$ cat config.mk
export PLATFORM = ihp-sg13g2
export DESIGN_NAME = prescale_ratio_ctrl
export DESIGN_NICKNAME = d
export VERILOG_FILES = /design/src/rtl/prescale_ratio_ctrl_pkg.sv /design/src/rtl/prescale_ratio_ctrl_lut.sv /design/src/rtl/prescale_ratio_ctrl.sv
export SDC_FILE = /design/constraint.sdc
export NUM_CORES = 1
export LEC_CHECK = 0
export BUFFER_PORTS_ARGS = -buffer_cell sg13g2_buf_2
export CORE_MARGIN = 35
export CORE_UTILIZATION = 40
export DETAILED_ROUTE_END_ITERATION = 12
export SYNTH_ARGS = -nofsm -noshare
export SYNTH_HDL_FRONTEND = slang
export SYNTH_SLANG_ARGS = --single-unit
export TNS_END_PERCENT = 30
$ cat constraint.sdc
create_clock -name CLK -period 1.87 [get_ports CLK]
set_input_delay 0.374 -clock CLK [delete_from_list [all_inputs] [get_ports CLK]]
set_output_delay 0.374 -clock CLK [all_outputs]
set_load 0.005 [all_outputs]
$ cat src/rtl/prescale_ratio_ctrl_pkg.sv
// Shared constants for the UART RX prescale/divide-ratio controller:
// legal prescale codes, their divide ratios, and the controller state encoding.
package prescale_ratio_ctrl_pkg;

  // Legal prescale codes
  localparam int unsigned PRESC_32 = 32;
  localparam int unsigned PRESC_16 = 16;
  localparam int unsigned PRESC_8  = 8;
  localparam int unsigned PRESC_4  = 4;

  // Divide ratios driven to ClkDiv for each code
  localparam int unsigned RATIO_1 = 1;
  localparam int unsigned RATIO_2 = 2;
  localparam int unsigned RATIO_4 = 4;
  localparam int unsigned RATIO_8 = 8;

  typedef enum logic [2:0] {
    StIdle,
    StCheck,
    StWaitTick,
    StApply,
    StSettle
  } state_e;

endpackage

$ cat src/rtl/prescale_ratio_ctrl_lut.sv
// Combinational prescale-code to divide-ratio lookup.
// Ports:
//   prescale  in   requested prescale code
//   valid     out  code is one of 32/16/8/4
//   ratio     out  divide ratio for the code (RATIO_1 when invalid)
module prescale_ratio_lut
  import prescale_ratio_ctrl_pkg::*;
#(
  parameter int unsigned DIV_W   = 8,
  parameter int unsigned PRESC_W = 6
) (
  input  logic [PRESC_W-1:0] prescale,
  output logic               valid,
  output logic [DIV_W-1:0]   ratio
);

  always_comb begin
    valid = 1'b1;
    ratio = DIV_W'(RATIO_1);
    case (prescale)
      PRESC_W'(PRESC_32): ratio = DIV_W'(RATIO_1);
      PRESC_W'(PRESC_16): ratio = DIV_W'(RATIO_2);
      PRESC_W'(PRESC_8):  ratio = DIV_W'(RATIO_4);
      PRESC_W'(PRESC_4):  ratio = DIV_W'(RATIO_8);
      default:            valid = 1'b0;
    endcase
  end

endmodule

$ cat src/rtl/prescale_ratio_ctrl.sv
// Owns the divide ratio driven to the UART RX clock divider. Validates prescale
// change requests, applies them only on a divider period boundary (div_tick),
// gates the divider for the apply cycle and acks after a settle window.
// Ports:
//   CLK, RST      clock, synchronous active-low reset
//   cfg_req       request (sampled only when idle), cfg_prescale requested code
//   cfg_ack       1-cycle pulse: request completed (applied or already current)
//   cfg_err       1-cycle pulse: invalid code or tick timeout
//   cfg_busy      high while a request is in progress
//   div_tick      divider period-boundary strobe
//   div_ratio     ratio to ClkDiv, div_en divider enable
//   cur_prescale  prescale currently applied
module prescale_ratio_ctrl
  import prescale_ratio_ctrl_pkg::*;
#(
  parameter int unsigned DIV_W         = 8,
  parameter int unsigned PRESC_W       = 6,
  parameter int unsigned SETTLE_CYCLES = 4,
  parameter int unsigned TIMEOUT       = 255
) (
  input  logic               CLK,
  input  logic               RST,
  input  logic               cfg_req,
  input  logic [PRESC_W-1:0] cfg_prescale,
  output logic               cfg_ack,
  output logic               cfg_err,
  output logic               cfg_busy,
  input  logic               div_tick,
  output logic [DIV_W-1:0]   div_ratio,
  output logic               div_en,
  output logic [PRESC_W-1:0] cur_prescale
);

  // One counter serves both the tick timeout and the settle window
  localparam int unsigned CntMax = (TIMEOUT > SETTLE_CYCLES) ? TIMEOUT : SETTLE_CYCLES;
  localparam int unsigned CntW   = $clog2(CntMax + 1);

  state_e             state_q, state_d;
  logic [CntW-1:0]    cnt_q, cnt_d;
  logic [PRESC_W-1:0] req_q, req_d;
  logic [PRESC_W-1:0] cur_q, cur_d;
  logic [DIV_W-1:0]   ratio_q, ratio_d;
  logic               en_q, en_d;
  logic               ack_q, ack_d;
  logic               err_q, err_d;
  logic               busy_q, busy_d;

  logic               lut_valid;
  logic [DIV_W-1:0]   lut_ratio;

  prescale_ratio_lut #(
    .DIV_W   (DIV_W),
    .PRESC_W (PRESC_W)
  ) u_lut (
    .prescale (req_q),
    .valid    (lut_valid),
    .ratio    (lut_ratio)
  );

  always_comb begin
    state_d = state_q;
    cnt_d   = cnt_q;
    req_d   = req_q;
    cur_d   = cur_q;
    ratio_d = ratio_q;
    en_d    = 1'b1;
    ack_d   = 1'b0;
    err_d   = 1'b0;
    unique case (state_q)
      StIdle: begin
        if (cfg_req) begin
          req_d   = cfg_prescale;
          state_d = StCheck;
        end
      end
      StCheck: begin
        if (!lut_valid) begin
          err_d   = 1'b1;
          state_d = StIdle;
        end else if (req_q == cur_q) begin
          // Already current: ack without touching the divider
          ack_d   = 1'b1;
          state_d = StIdle;
        end else begin
          cnt_d   = '0;
          state_d = StWaitTick;
        end
      end
      StWaitTick: begin
        if (div_tick) begin
          en_d    = 1'b0;  // divider gated during the apply cycle
          state_d = StApply;
        end else if (cnt_q == CntW'(TIMEOUT - 1)) begin
          err_d   = 1'b1;
          state_d = StIdle;
        end else begin
          cnt_d = cnt_q + CntW'(1);
        end
      end
      StApply: begin
        ratio_d = lut_ratio;
        cur_d   = req_q;
        cnt_d   = '0;
        state_d = StSettle;
      end
      StSettle: begin
        if (cnt_q == CntW'(SETTLE_CYCLES - 1)) begin
          ack_d   = 1'b1;
          state_d = StIdle;
        end else begin
          cnt_d = cnt_q + CntW'(1);
        end
      end
      default: state_d = StIdle;
    endcase
    busy_d = (state_d != StIdle);
  end

  always_ff @(posedge CLK) begin
    if (!RST) begin
      state_q <= StIdle;
      cnt_q   <= '0;
      req_q   <= PRESC_W'(PRESC_32);
      cur_q   <= PRESC_W'(PRESC_32);
      ratio_q <= DIV_W'(RATIO_1);
      en_q    <= 1'b1;
      ack_q   <= 1'b0;
      err_q   <= 1'b0;
      busy_q  <= 1'b0;
    end else begin
      state_q <= state_d;
      cnt_q   <= cnt_d;
      req_q   <= req_d;
      cur_q   <= cur_d;
      ratio_q <= ratio_d;
      en_q    <= en_d;
      ack_q   <= ack_d;
      err_q   <= err_d;
      busy_q  <= busy_d;
    end
  end

  assign cfg_ack      = ack_q;
  assign cfg_err      = err_q;
  assign cfg_busy     = busy_q;
  assign div_ratio    = ratio_q;
  assign div_en       = en_q;
  assign cur_prescale = cur_q;

endmodule

==> impl_metrics.tcl, run 1 <==
set metrics [dict create \
    metal2_length_um 3460 \
    required_ns 1.97 \
    synth-simple-area-share 0.255 \
    finalHoldViolations 0 \
    cp_slowest_cell "a22oi_1" \
    synth-xor-area-share 0.0307 \
    grt_antenna_before_repair 0 \
    h-tree-depth 3 \
    hpwl_um 4880 \
    clk_latency_ns 0.22 \
    place_congestion 0.460 \
    reg2reg_setup_slack_ns 0.41 \
    min_period_ns 1.46 \
    numClockSinks 31 \
    grt_pass1_vias 1470 \
    yosys.area.top_type "dfrbpq_1" \
    overflow 0 \
    syn_area_per_cell_um2 16.1 \
    clk_pin_slew_ns 0.04 \
    path_delay_family "compound AO/OA/AOI/OAI gates" \
    hold_slack_ns 0.323 \
    post_cts_resize_count 0 \
    crit_chain "and4_1 -> nand4_1 -> a22oi_1 -> o21ai_1 -> nand2b_1" \
    critPathArrivalTime_ns 1.56 \
    dieWidth_um 161 \
    numCtsBuffers 9 \
    first_pass_iters 4 \
    clock-root-buffer "buf_4" \
    critical_path_class "flop to flop" \
    power_density_mw_per_mm2 365 \
    dieArea_mm2 0.0259 \
    wl_metal3_um 2620 \
    synth_area_leaders "dfrbpq_1 46%, a21oi_1 4.7%, a221oi_1 3.9%" \
    clockBufferDepth 2 \
    drive_above_1_share 0.150 \
    critPathMaxFanout 8 \
    yosys_register_bits 31 \
    slew_viol_final 0 \
    timing.hold.worst.class "flop to flop" \
    initial_core_util 0.420 \
    grt.total_usage 0.0320 \
    nets 277 \
    seqCellArea_mm2 0.00152 \
    crit_path_end_kind "flop" \
    avgRoutedWirePerCell_um 23.1 \
    nWellTaps 0 \
    total_leakage_power_uw 0.269 \
    coreArea_mm2 0.00789 \
    yosys_warnings 1 \
    synth_comb_area_leader "simple AND/OR/NAND/NOR gates" \
    dr_wl_metal4_um 48 \
    antenna_cells 0 \
    max_stage_delay_ns 0.39 \
    ir_drop_mv 3.21 \
    multi_input_area_mm2 0.00151 \
    synth_cell_type_count 35 \
    cts_tree "built" \
    slew-limit-headroom 0.849 \
    grt_first_pass_wirelength_um 9160 \
    final.setup_skew_ns 0.00526 \
    io_buffers 23 \
    tightest_slew_ns 0.378 \
    max_freq_ghz 0.687 \
    setup_viol 0 \
    report.power.total_uw 1370 \
    nFillCells 480 \
    pin_count 28 \
    drcViolationCount 0 \
    die_h_um 161 \
    most-common-layout-cells "31 x dfrbpq_1, 31 x tiehi, 23 x buf_2" \
    rows 23 \
    ant_nets 0 \
    postCtsSetupBuffers 0 \
    synth_compound_area_frac 0.137 \
    muxShareOfSynthArea 0.0334 \
    drtIter0Drc 73 \
    final.period_utilization 0.778 \
    grt_max_degree 9 \
    status "completed" \
    critPathBufInv 0 \
    cts.hold.buffers_added 0 \
    syn_area_mm2 0.00331 \
    yosysTopAreaCellShare 0.459 \
    drv_fanout 0 \
    seq_area_frac_synth 0.459 \
    synthToLayoutAreaGrowth_pct 13.7 \
    max_cap_violations 0 \
    cp-start-kind "flop" \
    vias_per_cell 5.53 \
    post_synth_inst_count 205 \
    rsz0062_at_grt "false" \
    wirelength_um 6140 \
    dr_total_vias 1472 \
    tns_ns 0 \
]
stage by stage:
step / util / setup slack [ns] / area (um2) / instances
after floorplan: - / 0.694 / 3550 / 238
after global placement: 0.460 / 0.468 / 3630 / 256
after detailed placement: 0.460 / 0.476 / 3630 / 256
after CTS: 0.477 / 0.440 / 3760 / 266
after global routing: 0.477 / 0.316 / 3760 / 266
final: 0.477 / 0.414 / 3760 / 266
Yosys cell counts (all sizes together):
cell and count:
a21o 1, a21oi 17, a221oi 9, a22oi 6, and2 11, and4 1
buf 15, dfrbpq 31, inv 11, mux2 6, nand2 17, nand2b 9
nand3 3, nand3b 7, nand4 4, nor2 16, nor2b 10, nor3 3
nor4 1, o21ai 10, or2 5, or3 1, or4 2, tiehi 1
tielo 1, xor2 7
sequential cells by signal, indices dropped and copies added, names as in the netlist:
name / cells
cfg_busy: 1
cfg_err: 1
state_q: 3
cfg_ack: 1
div_en: 1
cnt_q: 8
req_q: 6
cur_prescale: 6
div_ratio: 4
where the power goes:
| group | switching, uW | internal [uW] | total, uW |
|---|---|---|---|
| Clock | 154 | 177 | 332 |
| Sequential | 14.3 | 908 | 922 |
| Combinational | 63.5 | 55.7 | 119 |
| Total | 232 | 1140 | 1370 |
final timing paths:
path	cells after the start	from	end
max	5	cnt_q[3]	cnt_q[1]
min	2	cur_prescale[1]	cur_prescale[1]
max reg2reg	5	cnt_q[3]	cnt_q[1]
min reg2reg	2	cur_prescale[1]	cur_prescale[1]
logic make-up after synthesis:
logic type | count (synthesis)
muxes | 6
and+or+nand+nor | 90
DFF | 31
xor gates and xnor gates | 7
AOI/OAI and AO/OA | 43
other | 2
buffers and inverters | 26
layout make-up:
class	count	area share
Clock buffer	9	0.0347
Sequential cell	31	0.404
Inverter	11	0.0164
Clock inverter	1	0.00145
Tie cell	35	0.0675
Multi-Input combinational cell	146	0.401
Timing Repair Buffer	33	0.0748
worst min-delay path, delay by kind of cell (launching register included):
kind / cells / cell delay (ns)
and+or+nand+nor: 1 / 0.04
AOI/OAI and AO/OA: 1 / 0.05
DFF: 1 / 0.19
layer usage:
| layer | vias up | share of wire | GRT usage |
|---|---|---|---|
| Metal1 | 814 | - | - |
| Metal2 | 650 | 0.56 | 0.0811 |
| Metal5 | - | 0 | 0 |
| Metal4 | 0 | 0.0078 | 0 |
| Metal3 | 8 | 0.43 | 0.0500 |
Power figures use the tool's default switching activity.
==> inputs of run 2 (changes only) <==
ABC_AREA = 1   (was not set)
clock period = 1.4 ns   (was 1.87 ns; I/O delays follow)
==> run 2 against run 1 <==
Net effect:
- via count up 6.6%
- worst setup slack worse by 0.29 ns
- combinational power up 66%
- register-to-register slack worse by 0.29 ns
- die area down 2.5%
- sequential power up 37%
- flip-flop and latch count unchanged
- first-iteration DRC count down 16%
- non-clock buffer count up 2
- power up 39%
- count of clock-buffer cells in the layout unchanged
- largest cell class unchanged
==> impl_metrics.tcl, run 2 <==
set metrics [dict create \
    cp-start-kind "flop" \
    dr_total_vias 1569 \
    max_cap_violations 0 \
    place_congestion 0.500 \
    nFillCells 466 \
    grt_antenna_before_repair 0 \
    nWellTaps 0 \
    critPathMaxFanout 6 \
    overflow 0 \
    h-tree-depth 3 \
    critPathArrivalTime_ns 1.38 \
    rows 22 \
    synth.most_common_cell "nand2_1" \
    top_register "cnt_q" \
    grt_first_pass_wirelength_um 9760 \
    ant_nets 0 \
    avgRoutedWirePerCell_um 20.9 \
    hpwl_um 4990 \
    hold_slack_ns 0.228 \
    grt_pass1_vias 1620 \
    clk_pin_slew_ns 0.05 \
    grt_max_degree 9 \
    ff2ff_path_depth 10 \
    finalHoldViolations 0 \
    cts_tree "built" \
    drv_fanout 0 \
    numCtsBuffers 9 \
    seq_area_frac_synth 0.480 \
    clock-root-buffer "buf_4" \
    multi_input_area_mm2 0.00140 \
    synth_cell_type_count 25 \
    drive_above_1_share 0.157 \
    post_synth_inst_count 231 \
    final.setup_skew_ns 0.0106 \
    ir_drop_mv 3.52 \
    io_buffers 23 \
    synth_common_cells "43 x nand2_1, 31 x dfrbpq_1, 29 x nor2_1, 24 x inv_1, 22 x a21oi_1" \
    vias_per_cell 5.25 \
    required_ns 1.50 \
    clockBufferDepth 2 \
    cts.hold.buffers_added 0 \
    min_period_ns 1.28 \
    grt.total_usage 0.0348 \
    syn_area_per_cell_um2 13.7 \
    numClockSinks 31 \
    synthToLayoutAreaGrowth_pct 19.0 \
    seqCellArea_mm2 0.00152 \
    yosysTopAreaCellShare 0.480 \
    yosys_warnings 1 \
    hold_path_depth 2 \
    first_pass_iters 4 \
    clk_latency_ns 0.23 \
    instances_no_fill 299 \
    final.period_utilization 0.912 \
    dp_cells 288 \
    slew-limit-headroom 0.865 \
    setup_viol 0 \
    yosys_register_bits 31 \
    yosys.area.top_type "dfrbpq_1" \
    status "completed" \
    die_h_um 159 \
    timing.hold.worst.class "input pin to flop" \
    tightest_slew_ns 0.339 \
    coreArea_mm2 0.00738 \
    slew_viol_final 0 \
    pin_count 28 \
    total_leakage_power_uw 0.234 \
    initial_core_util 0.429 \
    synth_ff_type "dfrbpq_1" \
    crit_path_end_kind "flop" \
    synth_area_leaders "dfrbpq_1 48%, nand2_1 9.9%, nor2_1 6.6%" \
    largest_register_ffs 8 \
    syn_area_mm2 0.00317 \
    critical_path_class "flop to flop" \
    max_freq_ghz 0.783 \
    dieArea_mm2 0.0253 \
    power_density_mw_per_mm2 508 \
    drcViolationCount 0 \
    layout_commonest_cell "nand2_1" \
    tns_ns 0 \
    nets 310 \
    antenna_cells 0 \
    rsz0062_at_grt "false" \
    wirelength_um 6250 \
    most-common-layout-cells "43 x nand2_1, 31 x dfrbpq_1, 31 x tiehi" \
    dieWidth_um 159 \
    drtIter0Drc 61 \
]
==> run 2: cell count changes in the layout (fill, tap and decap cells not counted), sizes merged, moves of 8 or more <==
cell,before,now
a221oi,9,0
inv,12,28
nand2,17,47
nand3,3,11
and2,11,0
nor2,16,33
==> run 2: power breakdown <==
group	internal, uW	switching (uW)	total [uW]
clock	237	221	458
sequential	1230	23.8	1260
combinational	69.4	128	197
==> run 2: metal layers <==
layer / vias to the layer above / global-route usage / routed length (um)
Metal1: 862 / - / -
Metal2: 680 / 0.0807 / 3180
Metal3: 27 / 0.0605 / 2890
Metal4: 0 / 0 / 180
Metal5: - / 0 / 0
==> run 2: timing repair <==
action | in CTS | in global routing
setup endpoints to repair | 0 | 1
resized for setup | 0 | 0
setup buffers | 0 | 1
==> run 2: worst paths after layout <==
path / slack, ns / from / endpoint
max: 0.12 / req_q[5] / cnt_q[7]
min reg2reg: 0.33 / div_ratio[2] / div_ratio[2]
min: 0.23 / div_tick / div_en
max reg2reg: 0.12 / req_q[5] / cnt_q[7]
==> run 2: critical path: stages, from the launching register on <==
cell	delay [ns]
dfrbpq_1	0.25
xnor2_1	0.12
nand2_1	0.07
nor2_1	0.12
nand3_1	0.14
nand2_2	0.11
nor2_2	0.08
buf_1	0.12
nand2_1	0.05
nand2_1	0.05
nor2_1	0.05
==> run 2: cells by family (layout without fill, tap and decap cells) <==
family / Yosys count / after routing / synth area share
buf+inv: 37 / 72 / 0.0745
xor+xnor: 6 / 6 / 0.0275
compound gates: 39 / 39 / 0.112
flops: 31 / 31 / 0.480
other cells: 2 / 35 / 0.00458
simple gates: 116 / 116 / 0.302
==> run 2: area by class of cell <==
class	count	share of cell area
timing repair buffer	35	0.0809
sequential	31	0.403
tie	35	0.0674
inverter	27	0.0414
multi-input combinational	161	0.371
clock buffer	9	0.0347
clock inverter	1	0.00145
==> run 2: stage by stage <==
stage          worst slack [ns]   util  area (um2)  power (uW)
2_1_floorplan             0.402      -        3410        1410
3_3_place_gp              0.167  0.491        3620        1460
3_5_place_dp              0.148  0.491        3620        1460
4_1_cts                   0.133  0.509        3760        1930
5_1_grt                  0.0107  0.510        3770        2000
6_report                  0.123  0.510        3770        1910
==> inputs of run 3 (changes only) <==
CORE_ASPECT_RATIO = 1.25   (was not set)
==> run 3 against run 2 <==
Net effect:
- cell area decreased by 0.48%
- sequential power about the same
- critical path depth increased by 1
- clock power decreased by 2%
==> impl_metrics.tcl, run 3 (synthesis gave the netlist of run 2 again) <==
set metrics [dict create \
    final_core_util 0.501 \
    grt_max_degree 9 \
    drv_fanout 0 \
    numCtsBuffers 9 \
    avgRoutedWirePerCell_um 19.4 \
    nets 308 \
    tns_ns 0 \
    dr_total_vias 1480 \
    dieWidth_um 150 \
    numClockSinks 31 \
    hp-start "cfg_prescale[5]" \
    fin_area_mm2 0.00375 \
    clock-root-buffer "buf_4" \
    dpl-instance-area_mm2 0.00360 \
    final.period_utilization 0.886 \
    status "completed" \
    clk_pin_slew_ns 0.04 \
    r2r_start "req_q[3]" \
    critical_path_class "flop to flop" \
    first_pass_iters 4 \
    tightest_slew_ns 0.278 \
    critPathMaxFanout 6 \
    max_freq_ghz 0.806 \
    ir_drop_mv 7.81 \
    h-tree-depth 3 \
    slew_viol_final 0 \
    coreArea_mm2 0.00748 \
    wirelength_um 5750 \
    pin_count 28 \
    hpwl_um 4680 \
    power_density_mw_per_mm2 506 \
    ant_nets 0 \
    final.setup_skew_ns 0.00636 \
    antenna_cells 0 \
    clk_latency_ns 0.23 \
    cp-start-kind "flop" \
    setup_viol 0 \
    drtIter0Drc 50 \
    crit_start "req_q[3]" \
    overflow 0 \
    initial_core_util 0.423 \
    grt_first_pass_wirelength_um 8850 \
    total_leakage_power_uw 0.245 \
    nFillCells 465 \
    layout_commonest_cell "nand2_1" \
    drcViolationCount 0 \
    largest_register_ffs 8 \
    io_buffers 23 \
    die_h_um 169 \
    timing.hold.worst.class "input pin to flop" \
    min_period_ns 1.24 \
    max_cap_violations 0 \
    top_register "cnt_q" \
    slew-limit-headroom 0.889 \
    crit_path_end_kind "flop" \
    finalHoldViolations 0 \
    place_congestion 0.491 \
    dieArea_mm2 0.0253 \
    grt_pass1_vias 1496 \
    report.power.total_uw 1900 \
    synthToLayoutAreaGrowth_pct 18.4 \
    cts.hold.buffers_added 0 \
    rsz0062_at_grt "false" \
    nWellTaps 0 \
    most-common-layout-cells "43 x nand2_1, 31 x tiehi, 30 x dfrbpq_1" \
    vias_per_cell 4.98 \
    required_ns 1.51 \
    cts_tree "built" \
    grt.total_usage 0.0326 \
    drive_above_1_share 0.162 \
    grt_antenna_before_repair 0 \
    critPathArrivalTime_ns 1.35 \
    rows 25 \
    clockBufferDepth 2 \
]
run 3: changes by cell type in the layout (fill, tap and decap cells not counted):
| cell | delta |
|---|---|
| buf_1 | -2 |
| buf_2 | +1 |
| buf_4 | -1 |
| dfrbpq_1 | -1 |
| dfrbpq_2 | +1 |
run 3: area by class of cell:
type | instances | area, um2 | area share
sequential | 31 | 1520 | 0.406
multi-input combinational | 161 | 1400 | 0.373
timing repair buffer | 33 | 285 | 0.0760
tie | 35 | 254 | 0.0678
inverter | 27 | 156 | 0.0416
clock buffer | 9 | 131 | 0.0349
clock inverter | 1 | 5.44 | 0.00145
run 3: worst paths after layout:
path	end	slack, ns	cells after the start
min	req_q[5]	0.23	3
min reg2reg	cur_prescale[5]	0.33	2
max reg2reg	cnt_q[4]	0.16	11
max	cnt_q[4]	0.16	11
run 3: timing repair:
| item | in CTS | in global routing |
|---|---|---|
| setup endpoints to repair | 0 | 2 |
| gates resized for setup | 0 | 1 |
| setup buffers | 0 | 1 |
run 3: power by group:
part / switching, uW / internal (uW) / total [uW]
combinational: 122 / 69.0 / 191
sequential: 23.7 / 1240 / 1260
clock: 212 / 236 / 448
run 3: metrics by stage:
stage	cells	setup WS, ns	hold slack (ns)
final	297	0.159	0.229
after global routing	297	0.0386	0.214
after global placement	286	0.179	0.320
after floorplan	264	0.402	0.303
after detailed placement	286	0.151	0.322
after CTS	296	0.147	0.220
run 3: critical path: stages (launching register included):
cell,delay [ns]
dfrbpq_1,0.21
inv_1,0.08
nand2_1,0.05
a21oi_1,0.10
nor2b_2,0.10
nand2_2,0.08
nor2_2,0.14
nor2_2,0.11
buf_1,0.11
nand2_1,0.04
nand2_1,0.04
nor2_1,0.06
run 3: per-layer routing:
layer   vias up  GRT usage  wire [um]
Metal1      855          -          -
Metal2      608     0.0815       3160
Metal3       17     0.0517       2520
Metal4        0          0         71
Metal5        -          0          0
